--- config.mk ---
export PLATFORM = ihp-sg13g2
export DESIGN_NAME = ws2812_stream_driver
export DESIGN_NICKNAME = d
export VERILOG_FILES = /design/src/rtl/ws2812_pkg.sv /design/src/rtl/ws2812_phase_timer.sv /design/src/rtl/ws2812_stream_driver.sv
export SDC_FILE = /design/constraint.sdc
export NUM_CORES = 1
export LEC_CHECK = 0
export BUFFER_PORTS_ARGS = -buffer_cell sg13g2_buf_4
export CAP_MARGIN = 40
export CORE_UTILIZATION = 50
export CTS_CLUSTER_SIZE = 7
export DETAILED_ROUTE_END_ITERATION = 16
export GPL_ROUTABILITY_DRIVEN = 0
export PLACE_DENSITY = 0.78
export SYNTH_ARGS = -nofsm -noshare
export SYNTH_HDL_FRONTEND = slang
export SYNTH_HIERARCHICAL = 1
export SYNTH_SLANG_ARGS = --single-unit
--- constraint.sdc ---
create_clock -name clk -period 2.5 [get_ports clk]
set_input_delay 0.25 -clock clk [delete_from_list [all_inputs] [get_ports clk]]
set_output_delay 0.25 -clock clk [all_outputs]
set_load 0.02 [all_outputs]
--- src/rtl/ws2812_pkg.sv ---
// Shared types and default timing for the WS2812 stream driver.
// Defaults assume a 50 MHz clock.
package ws2812_pkg;

    typedef enum logic [2:0] {
        S_IDLE  = 3'd0,
        S_RST   = 3'd1,
        S_HI    = 3'd2,
        S_LO    = 3'd3,
        S_LATCH = 3'd4
    } state_e;

    localparam int BITS_GRB  = 24;
    localparam int BITS_GRBW = 32;

    localparam int DEF_T0H   = 20;
    localparam int DEF_T0L   = 40;
    localparam int DEF_T1H   = 40;
    localparam int DEF_T1L   = 20;
    localparam int DEF_T_RST = 4096;

    function automatic int max_timing(input int a, input int b, input int c,
                                      input int d, input int e);
        int m;
        m = a;
        if (b > m) m = b;
        if (c > m) m = c;
        if (d > m) m = d;
        if (e > m) m = e;
        return m;
    endfunction

endpackage

--- src/rtl/ws2812_phase_timer.sv ---
// Loadable down-counter shared by every line phase (reset, high, low, latch).
// expire is high in the last cycle of a phase of load_val cycles.
module ws2812_phase_timer
    import ws2812_pkg::*;
#(
    parameter int CW = 12
) (
    input  logic          clk,
    input  logic          rst,
    input  logic          load,
    input  logic [CW-1:0] load_val,
    output logic          expire
);

    logic [CW-1:0] cnt_q, cnt_d;

    // load_val is always >= 1, so loading load_val-1 yields exactly load_val cycles
    always_comb begin
        cnt_d = cnt_q;
        if (load)
            cnt_d = load_val - CW'(1);
        else if (cnt_q != '0)
            cnt_d = cnt_q - CW'(1);
    end

    always_ff @(posedge clk or posedge rst) begin
        if (rst) cnt_q <= '0;
        else     cnt_q <= cnt_d;
    end

    assign expire = (cnt_q == '0);

endmodule

--- src/rtl/ws2812_stream_driver.sv ---
// Single-wire WS2812 driver fed by a valid/ready pixel stream.
// One holding register decouples upstream from the serialiser; missing pixels go out black.
module ws2812_stream_driver
    import ws2812_pkg::*;
#(
    parameter int NUM_LEDS     = 512,
    parameter int BITS_PER_LED = BITS_GRB,
    parameter int T0H          = DEF_T0H,
    parameter int T0L          = DEF_T0L,
    parameter int T1H          = DEF_T1H,
    parameter int T1L          = DEF_T1L,
    parameter int T_RST        = DEF_T_RST
) (
    input  logic                    clk,
    input  logic                    rst,
    input  logic                    show,
    input  logic [BITS_PER_LED-1:0] pix_data,
    input  logic                    pix_valid,
    output logic                    pix_ready,
    output logic                    dout,
    output logic                    busy,
    output logic                    done,
    output logic                    underrun
);

    localparam int CW = $clog2(max_timing(T_RST, T0H, T0L, T1H, T1L) + 1);
    localparam int LW = $clog2(NUM_LEDS + 1);
    localparam int BW = $clog2(BITS_PER_LED);
    localparam int MSB = BITS_PER_LED - 1;

    localparam logic [LW-1:0] LAST_LED  = LW'(NUM_LEDS - 1);
    localparam logic [LW:0]   NUM_SLOTS = (LW+1)'(NUM_LEDS);
    localparam logic [BW-1:0] LAST_BIT  = BW'(BITS_PER_LED - 1);
    localparam logic [CW-1:0] T0H_V     = CW'(T0H);
    localparam logic [CW-1:0] T0L_V     = CW'(T0L);
    localparam logic [CW-1:0] T1H_V     = CW'(T1H);
    localparam logic [CW-1:0] T1L_V     = CW'(T1L);
    localparam logic [CW-1:0] T_RST_V   = CW'(T_RST);

    generate
        if (T0H < 1 || T0L < 1 || T1H < 1 || T1L < 1 || T_RST < 1) begin : g_bad_timing
            $error("ws2812_stream_driver: every timing parameter must be at least 1");
        end
        if (NUM_LEDS < 1 || BITS_PER_LED < 2) begin : g_bad_size
            $error("ws2812_stream_driver: NUM_LEDS must be >= 1 and BITS_PER_LED >= 2");
        end
    endgenerate

    state_e                  state_q, state_d;
    logic [BITS_PER_LED-1:0] hold_data_q, hold_data_d;
    logic                    hold_full_q, hold_full_d;
    logic [BITS_PER_LED-1:0] shreg_q, shreg_d;
    logic [BW-1:0]           bit_idx_q, bit_idx_d;
    logic [LW-1:0]           led_idx_q, led_idx_d;
    logic [LW-1:0]           slot_cnt_q, slot_cnt_d;
    logic                    busy_q, busy_d;
    logic                    done_q, done_d;
    logic                    underrun_q, underrun_d;
    logic                    dout_q, dout_d;

    logic                    load_px;
    logic                    frame_start;
    logic                    timer_load;
    logic [CW-1:0]           timer_val;
    logic                    timer_expire;
    logic                    xfer;
    logic [BITS_PER_LED-1:0] load_word;
    logic [LW:0]             slot_claim;

    ws2812_phase_timer #(.CW(CW)) u_timer (
        .clk      (clk),
        .rst      (rst),
        .load     (timer_load),
        .load_val (timer_val),
        .expire   (timer_expire)
    );

    assign load_word = hold_full_q ? hold_data_q : '0;

    // Count an underrun claimed this cycle too, so a load-cycle transfer can never overrun the frame
    assign slot_claim = {1'b0, slot_cnt_q} + (LW+1)'(load_px && !hold_full_q);
    assign pix_ready  = busy_q && !hold_full_q && (slot_claim < NUM_SLOTS);
    assign xfer       = pix_valid && pix_ready;

    always_comb begin
        state_d     = state_q;
        shreg_d     = shreg_q;
        bit_idx_d   = bit_idx_q;
        led_idx_d   = led_idx_q;
        busy_d      = busy_q;
        done_d      = 1'b0;
        load_px     = 1'b0;
        frame_start = 1'b0;
        timer_load  = 1'b0;
        timer_val   = T_RST_V;
        case (state_q)
            S_IDLE: begin
                if (show) begin
                    state_d     = S_RST;
                    busy_d      = 1'b1;
                    bit_idx_d   = '0;
                    led_idx_d   = '0;
                    frame_start = 1'b1;
                    timer_load  = 1'b1;
                    timer_val   = T_RST_V;
                end
            end
            S_RST: begin
                if (timer_expire) begin
                    load_px    = 1'b1;
                    shreg_d    = load_word;
                    state_d    = S_HI;
                    timer_load = 1'b1;
                    timer_val  = load_word[MSB] ? T1H_V : T0H_V;
                end
            end
            S_HI: begin
                if (timer_expire) begin
                    state_d    = S_LO;
                    timer_load = 1'b1;
                    timer_val  = shreg_q[MSB] ? T1L_V : T0L_V;
                end
            end
            S_LO: begin
                if (timer_expire) begin
                    timer_load = 1'b1;
                    if (bit_idx_q < LAST_BIT) begin
                        shreg_d   = {shreg_q[MSB-1:0], 1'b0};
                        bit_idx_d = bit_idx_q + BW'(1);
                        state_d   = S_HI;
                        timer_val = shreg_q[MSB-1] ? T1H_V : T0H_V;
                    end else if (led_idx_q < LAST_LED) begin
                        led_idx_d = led_idx_q + LW'(1);
                        bit_idx_d = '0;
                        load_px   = 1'b1;
                        shreg_d   = load_word;
                        state_d   = S_HI;
                        timer_val = load_word[MSB] ? T1H_V : T0H_V;
                    end else begin
                        state_d   = S_LATCH;
                        timer_val = T_RST_V;
                    end
                end
            end
            S_LATCH: begin
                if (timer_expire) begin
                    state_d = S_IDLE;
                    busy_d  = 1'b0;
                    done_d  = 1'b1;
                end
            end
            default: state_d = S_IDLE;
        endcase
    end

    // Holding register and slot accounting; a same-cycle transfer only ever fills hold for the next pixel
    always_comb begin
        hold_data_d = hold_data_q;
        hold_full_d = hold_full_q;
        underrun_d  = 1'b0;
        if (load_px) begin
            if (hold_full_q) hold_full_d = 1'b0;
            else             underrun_d  = 1'b1;
        end
        if (xfer) begin
            hold_data_d = pix_data;
            hold_full_d = 1'b1;
        end
        slot_cnt_d = slot_cnt_q + LW'(underrun_d) + LW'(xfer);
        if (frame_start) slot_cnt_d = '0;
        dout_d = (state_q == S_HI);
    end

    always_ff @(posedge clk or posedge rst) begin
        if (rst) begin
            state_q     <= S_IDLE;
            hold_data_q <= '0;
            hold_full_q <= 1'b0;
            shreg_q     <= '0;
            bit_idx_q   <= '0;
            led_idx_q   <= '0;
            slot_cnt_q  <= '0;
            busy_q      <= 1'b0;
            done_q      <= 1'b0;
            underrun_q  <= 1'b0;
            dout_q      <= 1'b0;
        end else begin
            state_q     <= state_d;
            hold_data_q <= hold_data_d;
            hold_full_q <= hold_full_d;
            shreg_q     <= shreg_d;
            bit_idx_q   <= bit_idx_d;
            led_idx_q   <= led_idx_d;
            slot_cnt_q  <= slot_cnt_d;
            busy_q      <= busy_d;
            done_q      <= done_d;
            underrun_q  <= underrun_d;
            dout_q      <= dout_d;
        end
    end

    assign dout     = dout_q;
    assign busy     = busy_q;
    assign done     = done_q;
    assign underrun = underrun_q;

endmodule
After elaboration in Yosys (flattened, before gate mapping)
Cells that the tools add are included.
{"block": "op_classes", "order_cmp": 3, "eq_ne": 12, "n_bitwise": 0, "n_reduce_logical": 19, "n_shift": 0, "n_mux": 52, "multipliers": 0, "n_addsub": 7, "div_mod_pow": 0}
{"op": "$mux 24", "count": 5}
{"op": "$mux 13", "count": 7}
{"op": "$mux 10", "count": 5}
{"op": "$pmux 24 s2", "count": 1}
{"op": "$pmux 13 s3", "count": 1}
{"op": "$sub 13x1->13 const B", "count": 2}
{"op": "$mux 3", "count": 7}
{"op": "$add 10x1->10", "count": 2}
{"op": "$mux 5", "count": 4}
{"op": "$pmux 10 s2", "count": 1}
{"op": "$mux 6", "count": 3}
{"op": "$pmux 3 s5", "count": 1}
{"op": "$logic_not 13->1", "count": 1}
{"op": "$mux 1", "count": 13}
{"op": "$reduce_bool 13->1", "count": 1}
{"op": "$ne 2x2->1 const B", "count": 6}
{"op": "$add 10x1->11", "count": 1}
{"op": "$lt 11x10->1 const B", "count": 1}
{"op": "$add 10x1->10 const B", "count": 1}
{"op": "$lt 10x9->1 const B", "count": 1}
{"op": "$pmux 5 s2", "count": 1}
{"op": "$reduce_and 5->1", "count": 2}
{"op": "$reduce_bool 2->1", "count": 5}
{"op": "$reduce_and 4->1", "count": 2}
{"op": "13 further kinds", "count": 19}
{"block": "totals", "output_inout_bits": 5, "memories": 0, "word_cells": 105, "latchBits": 0, "ff_bits": 94, "romBits": 0, "inputBits": 28, "ramBits": 0}

Depth between registers and ports, before layout
Gate-level depths: netlist of the first run.
{"block": "logic_depth", "depth_word": 12, "depth_mapped": 14, "ltp_nobuf": 12}

Modules after synthesis
Netlist of the first run, hierarchy kept.
{"mod": "ws2812_stream_driver", "area_each_um2": 7299.3, "cells_each": 400, "seq_area_each_um2": 3968.1, "n_inst": 1}
{"mod": "ws2812_phase_timer", "area_each_um2": 1718.2, "cells_each": 111, "seq_area_each_um2": 636.9, "n_inst": 1}

Worst setup path after synthesis of the first run
Ideal clock, no wire load.
{"block": "synth_path", "path_type": "register to register", "startpoint": "register state_q[2]", "endpoint": "register u_timer.cnt_q[10]", "t_arrival_ps": 1868, "required_ps": 2381, "period_less_slack_ps": 1987, "path_stages_with_launch": 15, "slack_ps": 513, "setup_time_ps": 119, "n_path_buf": 2, "path_cell_list": "dfrbpq_1 -> buf_1 -> nor2b_1 -> and2_1 -> nand2_1 -> buf_1 -> o21ai_1 -> nand2_1 -> o21ai_1 -> nor2_1 -> a21oi_1 -> nor4_2 -> nand3_1 -> mux2_1 -> a21o_1"}
{"block": "synth_between", "elab_chain_len": 4, "word_cells_on_any_way": 10, "cone_classes": "1 x add/sub; 3 x eq/ne; 3 x mux; 3 x reduce/logical"}
{"item": "start, declared", "line_no": "ws2812_stream_driver.sv:49", "source": "state_e state_q, state_d;"}
{"item": "start signal, assigned", "line_no": "ws2812_stream_driver.sv:188", "source": "state_q <= state_d;"}
{"item": "$eq 3x1->1 / $eq 3x2->1 (equally long branches)", "line_no": "ws2812_stream_driver.sv:96", "source": "case (state_q)"}
{"item": "$pmux 13 s3 (*)", "line_no": "ws2812_stream_driver.sv:96"}
{"item": "net timer_val[2]", "line_no": "ws2812_stream_driver.sv:64", "source": "logic [CW-1:0] timer_val;"}
{"item": "$sub 13x1->13 (*)", "line_no": "ws2812_phase_timer.sv:21", "source": "cnt_d = load_val - CW'(1);"}
{"item": "$mux 13 (*)", "line_no": "ws2812_phase_timer.sv:20", "source": "if (load)"}
{"item": "end signal, assigned", "line_no": "ws2812_phase_timer.sv:28", "source": "else cnt_q <= cnt_d;"}
{"item": "end, declared", "line_no": "ws2812_phase_timer.sv:15", "source": "logic [CW-1:0] cnt_q, cnt_d;"}
The timed path passes the listed nets; every way through them passes the cells marked *.
A chain may end at the register's enable or synchronous reset.

Worst setup path after layout of the first run
{"block": "layout_path", "startpoint": "register u_timer.cnt_q[6]", "endpoint": "register u_timer.cnt_q[10]"}
{"block": "layout_between", "word_cells_on_any_way": 13, "cone_classes": "2 x add/sub; 8 x mux; 3 x reduce/logical"}
{"item": "$logic_not 13->1 (*)", "line_no": "ws2812_phase_timer.sv:31", "source": "assign expire = (cnt_q == '0);"}
{"item": "net timer_expire", "line_no": "ws2812_stream_driver.sv:65", "source": "logic timer_expire;"}
{"item": "$mux 1 (*)", "line_no": "ws2812_stream_driver.sv:109, ws2812_stream_driver.sv:118, ws2812_stream_driver.sv:125"}
{"item": "$pmux 1 s2 (*)", "line_no": "ws2812_stream_driver.sv:96"}
{"item": "net timer_load", "line_no": "ws2812_stream_driver.sv:63", "source": "logic timer_load;"}
{"item": "$mux 13 / $reduce_bool 2->1 (equally long branches)"}
The timed path passes the listed nets; every way through them passes the cells marked *. The select of a mux whose other input is x is not followed.

==> impl_metrics.ini, run 1 <==
[logic_synthesis]
synth_top_cell_area_share = 0.511
synth_ff_type = dfrbpq_1
synth_seq_area_share = 0.511
synth_seq_cells = 94
post-synth-top-count-cell = dfrbpq_1
syn_area_um2 = 9020
avgSynthCellArea_um2 = 17.6
yosysWarnings = 4
ys_types = 36
muxShareOfSynthArea = 0.0684
synth_comb_area_leader = simple AND/OR/NAND/NOR gates
postSynthCellCount = 511
synth_compound_gate_area_share = 0.130
synth_top_cells_by_count = 94 x dfrbpq_1, 56 x nand2_1, 41 x a21oi_1
synth.top_cells.by_area = dfrbpq_1 51%, mux2_1 6.8%, nand2_1 4.5%, a21oi_1 4.1%, a21o_1 3.9%
synth-xor-area-share = 0.0322
yosys.area.top_type = dfrbpq_1
synth_simple_gate_area_share = 0.209

[timing]
setup_viol = 0
max_slew.worst_pin.slew_ns = 0.368
tns_ns = 0
max_freq_ghz = 0.444
finClkSkew_ns = 0.00602
setup_ws_ns = 0.248
fin_crit_sh = 0.901
period_needed_ns = 2.25
slew_viol_final = 0
hold_viol = 0
relSlewSlack = 0.853
rsz0062_at_grt = no
drv_fanout = 1

[power_and_ir_drop]
irDropWorstVdd_mv = 5.82
combPwrFrac = 0.169
leakagePower_nw = 545
pwr-share-seq = 0.635
total_power_w = 0.00436
power_density_nw_per_um2 = 436
power.switching_w = 0.000909
intPower_w = 0.00345
clkPwrFrac = 0.196
switching_share = 0.209

[clock_network]
cts.sinks = 94
numCtsBuffers = 17
clock_latency_ns = 0.34
clk_pin_slew_ns = 0.04
ctsResizeCount = 0
post-cts-setup-buffers = 0
tritoncts = built
cts.path.max_buffers = 2
cts_max_level = 4
cts_root_buffer = buf_4
postCtsHoldBufs = 0

[worst_setup_path]
cp-start-kind = flop
cpMaxStageDelayCell = nor4_2
cp.required_ns = 2.72
reg2reg_depth = 11
crit_arrival_ns = 2.48
critical_path_class = flop to flop
cp_cell_sequence = nor4_1 > nand3_1 > nor3_2 > o21ai_1 > a21oi_1 > nor2b_2 > a22oi_1 > nor4_2 > nand3_1 > mux2_1 > a21o_1
critical_path.endpoint_type = flop
slowest_delay_ns = 0.30
r2r_slack_ns = 0.25
crit_fanout = 7
cpMostUsedCell = nand3_1

[detailed_routing]
wl_um = 14200
firstDrtPassIters = 4
drc_errors = 0
ant_nets = 0
drt_iter0_drc = 172
wire_per_inst_um = 23.6
vias = 3852
vias_per_cell = 6.40

[die]
coreArea_um2 = 17700
tap_cells = 0
row_count = 35
start_util = 0.509
die_w_um = 169
num_io_pins = 33
die_area_um2 = 28700
die_y_um = 169

[global_route]
grt_pass1_wl_um = 24000
grt_pass1_vias = 4009
grt_max_degree = 17
grt.overflow.total = 0
grt_use_total = 0.0710
antenna_found_initial = 0

[run]
drv_cap = 0

[placement]
post-dp-hpwl_um = 10700
pre_cts_slack_ns = 0.283
portBuffers = 32

[outcome]
status = finished with violations
violations = max-fanout violations

[hold_path]
hold_path.class = input port to flop
hold_path_depth = 2

[cells_and_area]
num_antenna_cells = 0
area_growth_pct = 10.8
drive_above_1_share = 0.0997
nets = 630
final_util = 0.564
[power groups by stage]
stage / clock network [W] / logic (W) / registers (W)
after floorplan: 0 / 0.000620 / 0.00272
after global placement: 0 / 0.000706 / 0.00278
after detailed placement: 0 / 0.000729 / 0.00279
after CTS: 0.000870 / 0.000736 / 0.00277
after global routing: 0.000920 / 0.000821 / 0.00280
final: 0.000854 / 0.000738 / 0.00277
[per-stage QoR]
step	hold slack [ns]	area, um^2	cells
2_1_floorplan	0.263	9160	530
3_3_place_gp	0.273	9590	583
3_5_place_dp	0.287	9590	583
4_1_cts	0.0852	9990	602
5_1_grt	0.0646	9990	602
6_report	0.0987	9990	602
[layer usage]
| metal | part of all wire | routed length, um | global-route usage | vias to the layer above |
|---|---|---|---|---|
| Metal2 | 0.54 | 7660 | 0.178 | 1770 |
| Metal4 | 0.020 | 284 | 0 | 0 |
| Metal3 | 0.44 | 6280 | 0.113 | 61 |
| Metal1 | - | - | - | 2021 |
| Metal5 | 0 | 0 | 0 | - |
[state kept, by name (all words and copies together) (netlist names)]
name           flops
slot_cnt_q        10
hold_data_q       24
dout               1
shreg_q           24
bit_idx_q          5
busy               1
done               1
state_q            3
led_idx_q         10
u_timer/cnt_q     13
underrun           1
hold_full_q        1
[cells by family after synthesis]
| group | after synthesis |
|---|---|
| XOR/XNOR | 20 |
| other | 1 |
| buffers and inverters | 38 |
| flip-flops | 94 |
| multiplexers | 34 |
| AND/OR/NAND/NOR | 209 |
| AO/OA/AOI/OAI | 115 |
[worst paths after layout]
check | end | start
hold / removal | hold_data_q[15] | pix_data[15]
max in group asynchronous | hold_data_q[7] | rst
setup / recovery | u_timer/cnt_q[10] | u_timer/cnt_q[6]
setup reg to reg | u_timer/cnt_q[10] | u_timer/cnt_q[6]
min in group asynchronous | shreg_q[20] | rst
hold reg to reg | shreg_q[0] | shreg_q[0]
[final cells by class]
class                   count  area, um^2
clock buffers              17         392
clock inverters             2        10.9
fillers                   905        7730
inverters                  13        70.8
multi-input cells         378        3970
flip-flops and latches     94        4600
tie cells                  20         145
repair buffers             78         800
[layout by cell type, fill, tap and decap left out, types with 16 or more instances in the layout]
cell type  instances
dfrbpq_1          94
nand2_1           56
buf_1             45
a21oi_1           41
o21ai_1           38
mux2_1            34
nor2_1            33
buf_4             33
nand3_1           32
a21o_1            28
tielo             20
and2_1            19
nor3_1            16
buf_8             16
[worst max-delay path: cells and delay by family, from the launching register on]
family	cells	cell delay, ns
AOI/OAI and AO/OA	4	0.58
DFF	1	0.20
muxes	1	0.17
and+or+nand+nor	6	1.19
Power figures use the tool's default switching activity.
==> inputs of run 2 (changes only) <==
--- a/config.mk
+++ b/config.mk
@@ -11,6 +11,7 @@
 export CTS_CLUSTER_SIZE = 7
 export DETAILED_ROUTE_END_ITERATION = 16
 export GPL_ROUTABILITY_DRIVEN = 0
+export GPL_TIMING_DRIVEN = 0
 export PLACE_DENSITY = 0.78
 export SYNTH_ARGS = -nofsm -noshare
 export SYNTH_HDL_FRONTEND = slang
==> run 2 against run 1 <==
Net effect: the flow still finishes with violations (max-fanout violations); sequential share of layout area decreased by 1.8 points; via count increased by 3.7%; power increased by 1.5%; setup slack got worse by 0.068 ns; global-route usage increased by 0.42 points; die area unchanged; hold slack improved by 0.0021 ns; register-to-register slack got worse by 0.06 ns; wire length increased by 9.5%; critical path depth decreased by 1; clock-buffer cell count unchanged; largest cell class unchanged.
==> impl_metrics.ini, run 2 (synthesis gave the netlist of run 1 again) <==
[worst_setup_path]
cp.buffers_inverters = 3
slowest_delay_ns = 0.22
r2r_start = u_timer/cnt_q[6]
cpMostUsedCell = nor3_2
cp.required_ns = 2.25
critical_path_class = flop to output pin
r2r_slack_ns = 0.19
reg2reg_depth = 16
cpMaxStageDelayCell = nand4_1
critical_path.endpoint_type = output pin
rr_endpoint = u_timer/cnt_q[11]
crit_fanout = 8
crit_family = simple AND/OR/NAND/NOR gates
cp_cell_sequence = nor4_1 > nand3_1 > nor3_2 > buf_1 > buf_2 > nand2_1 > nor3_2 > nand4_1 > and3_1 > buf_4
crit_arrival_ns = 2.07
cp-start-kind = flop

[cells_and_area]
top_regs = hold_data_q (24), shreg_q (24), u_timer/cnt_q (13)
fillers = 941
area_growth_pct = 15.4
nets = 659
drive_above_1_share = 0.132
fin_area_um2 = 10400
num_antenna_cells = 0
final_util = 0.588
final_common_cell = dfrbpq_1
final_cell_mix = 94 x dfrbpq_1, 55 x nand2_1, 54 x buf_1

[timing]
setup_viol = 0
slew_viol_final = 0
fin_crit_sh = 0.928
max_slew.worst_pin.slew_ns = 0.367
drv_fanout = 1
finClkSkew_ns = 0.00483
period_needed_ns = 2.32
relSlewSlack = 0.854
hold_viol = 0
max_freq_ghz = 0.431

[hold_path]
whs_endpoint = hold_data_q[5]
hold_path.class = input port to flop
hold_path_depth = 2
hold_path_startpoint = pix_data[5]

[detailed_routing]
wl_metal2_um = 8650
wl_um = 15600
dr_wl_metal4_um = 368
firstDrtPassIters = 4
ant_nets = 0
route.metal3.wl_um = 6540
vias_per_cell = 6.33
vias = 3995
drt_iter0_drc = 221
wire_per_inst_um = 24.7
drc_errors = 0

[die]
row_count = 35
num_io_pins = 33
die_w_um = 169
tap_cells = 0
die_y_um = 169
coreArea_um2 = 17700
die_area_um2 = 28700
start_util = 0.509

[global_route]
grt_use_total = 0.0753
grt_pass1_wl_um = 25400
antenna_found_initial = 0
gr-usage-metal3 = 0.112
grt_util_metal2 = 0.198
use_metal4 = 0
grt_max_degree = 17
top_usage_layer = Metal2
grt_pass1_vias = 4102
grt.overflow.total = 0

[clock_network]
cts_max_level = 4
numCtsBuffers = 17
cts.path.max_buffers = 2
clk_pin_slew_ns = 0.04
clock_latency_ns = 0.34
cts_root_buffer = buf_4
cts.sinks = 94
tritoncts = built

[placement]
placed_cell_area_um2 = 9900
post-dp-hpwl_um = 12000
portBuffers = 32

[power_and_ir_drop]
leakagePower_nw = 514
power_density_nw_per_um2 = 425
irDropWorstVdd_mv = 5.73

[outcome]
status = finished with violations
violations = max-fanout violations

[run]
drv_cap = 0
==> run 2: worst max-delay path by stage <==
stage / start / end / slack, ns / cells past startpoint
2_1_floorplan: state_q[2] / u_timer/cnt_q[10] / 0.51 / 14
3_3_place_gp: rst / slot_cnt_q[4] / 0.09 / 2
3_5_place_dp: state_q[2] / u_timer/cnt_q[10] / -0.14 / 16
4_1_cts: state_q[2] / u_timer/cnt_q[11] / 0.03 / 17
5_1_grt: state_q[2] / u_timer/cnt_q[11] / -0.006 / 18
6_report: u_timer/cnt_q[6] / pix_ready / 0.18 / 10
==> run 2: layer usage <==
layer,up-vias,share of wire
Metal2,1814,0.56
Metal1,2090,-
Metal3,85,0.42
Metal5,-,0.00077
Metal4,6,0.024
==> run 2: area by class of cell <==
cell class | instances | area (um^2) | area share
Tie cell | 20 | 145 | 0.0139
Inverter | 13 | 70.8 | 0.00680
Clock inverter | 2 | 10.9 | 0.00105
Clock buffer | 17 | 392 | 0.0377
Multi-Input combinational cell | 378 | 3980 | 0.382
Buffer | 25 | 367 | 0.0352
Timing Repair Buffer | 82 | 838 | 0.0805
Sequential cell | 94 | 4600 | 0.442
==> run 2: power by group <==
group          internal [W]  switching (W)  total (W)
clock network      0.000485       0.000369   0.000855
logic              0.000433       0.000382   0.000815
registers           0.00257       0.000181    0.00275
total               0.00349       0.000932    0.00442
==> run 2: repair_timing <==
item | in CTS | in global routing
gates resized for setup | 1 | 5
pin swaps | 1 | 4
endpoints found under the setup margin | 3 | 24
setup buffers | 2 | 9
endpoints found under the hold margin | 0 | 0
hold buffers | 0 | 0
==> run 2: per-stage QoR <==
| step | worst slack (ns) | total power (W) | hold slack [ns] | setup TNS [ns] | std cells |
|---|---|---|---|---|---|
| global placement | 0.0940 | 0.00350 | 0.273 | 0 | 562 |
| detailed placement | -0.142 | 0.00358 | 0.276 | -0.245 | 601 |
| finish | 0.180 | 0.00442 | 0.101 | 0 | 631 |
| CTS | 0.0303 | 0.00443 | 0.0876 | 0 | 622 |
| global route | -0.00584 | 0.00461 | 0.0711 | -0.00584 | 631 |
| floorplan | 0.513 | 0.00334 | 0.263 | 0 | 530 |
==> run 2: worst reg2reg max path: stages (launching register included) <==
cell	delay, ns
dfrbpq_1	0.21
nor4_1	0.18
nand3_1	0.14
nor3_2	0.08
buf_1	0.18
buf_2	0.17
and2_1	0.16
nand3_1	0.11
o21ai_1	0.13
buf_2	0.15
nor2_1	0.04
a21oi_1	0.16
nor4_2	0.09
buf_2	0.09
o21ai_1	0.09
or3_1	0.13
nand3_1	0.08
==> inputs of run 3 (changes only) <==
--- a/config.mk
+++ b/config.mk
@@ -13,6 +13,7 @@
 export GPL_ROUTABILITY_DRIVEN = 0
 export GPL_TIMING_DRIVEN = 0
 export PLACE_DENSITY = 0.78
+export REMOVE_ABC_BUFFERS = 1
 export SYNTH_ARGS = -nofsm -noshare
 export SYNTH_HDL_FRONTEND = slang
 export SYNTH_HIERARCHICAL = 1
==> run 3 against run 2 <==
Net effect: the flow still finishes with violations (max-fanout violations); critical path type is now flop to flop; flip-flop and latch count unchanged; combinational power decreased by 3.8%; critical path depth grew 3; highest routed layer unchanged; clock-buffer cell count unchanged; sequential share of layout area up 0.94 points.
==> impl_metrics.ini, run 3 (synthesis gave the netlist of run 1 again) <==
[timing]
hold_viol = 0
setup_viol = 0
slew_viol_final = 0
hold_ws_ns = 0.101
drv_fanout = 1
max_slew.worst_pin.slew_ns = 0.410
max_freq_ghz = 0.433
period_needed_ns = 2.31
setup_ws_ns = 0.191
relSlewSlack = 0.836
fin_crit_sh = 0.923
finClkSkew_ns = 0.0172

[power_and_ir_drop]
combPwrFrac = 0.179
power.switching_w = 0.000917
switching_share = 0.209
leakagePower_nw = 532
total_power_w = 0.00438
intPower_w = 0.00347
power_density_nw_per_um2 = 430
clkPwrFrac = 0.193
irDropWorstVdd_mv = 8.08
pwr-share-seq = 0.628

[clock_network]
clk_pin_slew_ns = 0.04
cts_max_level = 4
cts.sinks = 94
clock_latency_ns = 0.34
numCtsBuffers = 17
cts_root_buffer = buf_4
cts.path.max_buffers = 2
tritoncts = built

[cells_and_area]
ff_latch_area_um2 = 4600
final_cell_mix = 94 x dfrbpq_1, 56 x buf_1, 54 x nand2_1
nets = 650
num_antenna_cells = 0
final_common_cell = dfrbpq_1
fillers = 908
multi_input_area_um2 = 3990
top_regs = hold_data_q (24), shreg_q (24), u_timer/cnt_q (13)
final_util = 0.575
drive_above_1_share = 0.117
area_growth_pct = 13.0
fin_area_um2 = 10200

[outcome]
violations = max-fanout violations
status = finished with violations

[die]
die_y_um = 169
die_area_um2 = 28700
start_util = 0.509
num_io_pins = 33
tap_cells = 0
row_count = 35
die_w_um = 169
coreArea_um2 = 17700

[detailed_routing]
wl_um = 15800
vias = 4092
drc_errors = 0
wire_per_inst_um = 25.4
drt_iter0_drc = 299
firstDrtPassIters = 4
vias_per_cell = 6.58
ant_nets = 0

[global_route]
grt_max_degree = 17
antenna_found_initial = 0
grt_pass1_vias = 4010
grt_pass1_wl_um = 25500
grt.overflow.total = 0
grt_use_total = 0.0763

[worst_setup_path]
crit_fanout = 8
crit_arrival_ns = 2.53
critical_path_class = flop to flop
cp_cell_sequence = nor4_2 > nand3_1 > nor3_2 > buf_4 > buf_4 > nand2_1 > nor3_2 > nand4_1 > and2_1 > buf_1 > buf_1 > buf_2 > mux2_1
cp.required_ns = 2.72
critical_path.endpoint_type = flop
cp-start-kind = flop
cpMaxStageDelayCell = nand4_1
slowest_delay_ns = 0.22

[placement]
placed_cell_area_um2 = 9630
post-dp-hpwl_um = 11800
portBuffers = 32
pre_cts_slack_ns = -0.158

[hold_path]
hold_path.class = input port to flop

[run]
drv_cap = 0
-- run 3: metal layers --
metal   GRT usage  routed length, um  share of wire  vias to the layer above
Metal1          -                  -              -                     2066
Metal2      0.198               8390           0.53                     1895
Metal3      0.116               6660           0.42                      128
Metal4   0.000478                733          0.046                        3
Metal5          0                 12        0.00076                        -
-- run 3: power groups by stage --
stage | registers [W] | logic [W] | clock network (W)
after floorplan | 0.00274 | 0.000552 | 0
after global placement | 0.00280 | 0.000655 | 0
after detailed placement | 0.00277 | 0.000756 | 0
after CTS | 0.00275 | 0.000764 | 0.000860
after global routing | 0.00279 | 0.000870 | 0.000910
final | 0.00275 | 0.000784 | 0.000844
-- run 3: what timing repair did --
item / CTS / global route
setup buffers: 5 / 10
resized for setup: 2 / 13
pin swaps: 2 / 6
hold buffers: 0 / 0
setup endpoints to repair: 12 / 17
-- run 3: area by class of cell --
type / count / share of cell area
Sequential cell: 94 / 0.452
Multi-Input combinational cell: 378 / 0.392
Timing Repair Buffer: 98 / 0.0959
Clock buffer: 17 / 0.0384
Tie cell: 20 / 0.0142
Inverter: 13 / 0.00694
Clock inverter: 2 / 0.00107
-- run 3: through the flow --
step                      setup TNS (ns)  cells
final                                  0    622
after detailed placement          -0.387    589
after CTS                              0    613
after floorplan                        0    505
after global routing            -0.00900    622
after global placement             -3.56    537
-- run 3: worst max-delay path: cells and delay by family (launching register included) --
| kind | cells | cell delay [ns] |
|---|---|---|
| mux | 1 | 0.16 |
| buf+inv | 5 | 0.80 |
| flops | 1 | 0.21 |
| simple gates | 7 | 1.00 |
-- run 3: path summary, 6_finish.rpt --
check	start	end	slack (ns)	cells past startpoint
worst max-delay path	u_timer/cnt_q[6]	hold_data_q[10]	0.19	13
worst min-delay path	pix_data[18]	hold_data_q[18]	0.10	2
worst max register to register	u_timer/cnt_q[6]	hold_data_q[10]	0.19	13
worst min register to register	shreg_q[0]	shreg_q[0]	0.29	2
max in group asynchronous	rst	shreg_q[9]	1.43	6
min in group asynchronous	rst	u_timer/cnt_q[8]	0.31	3
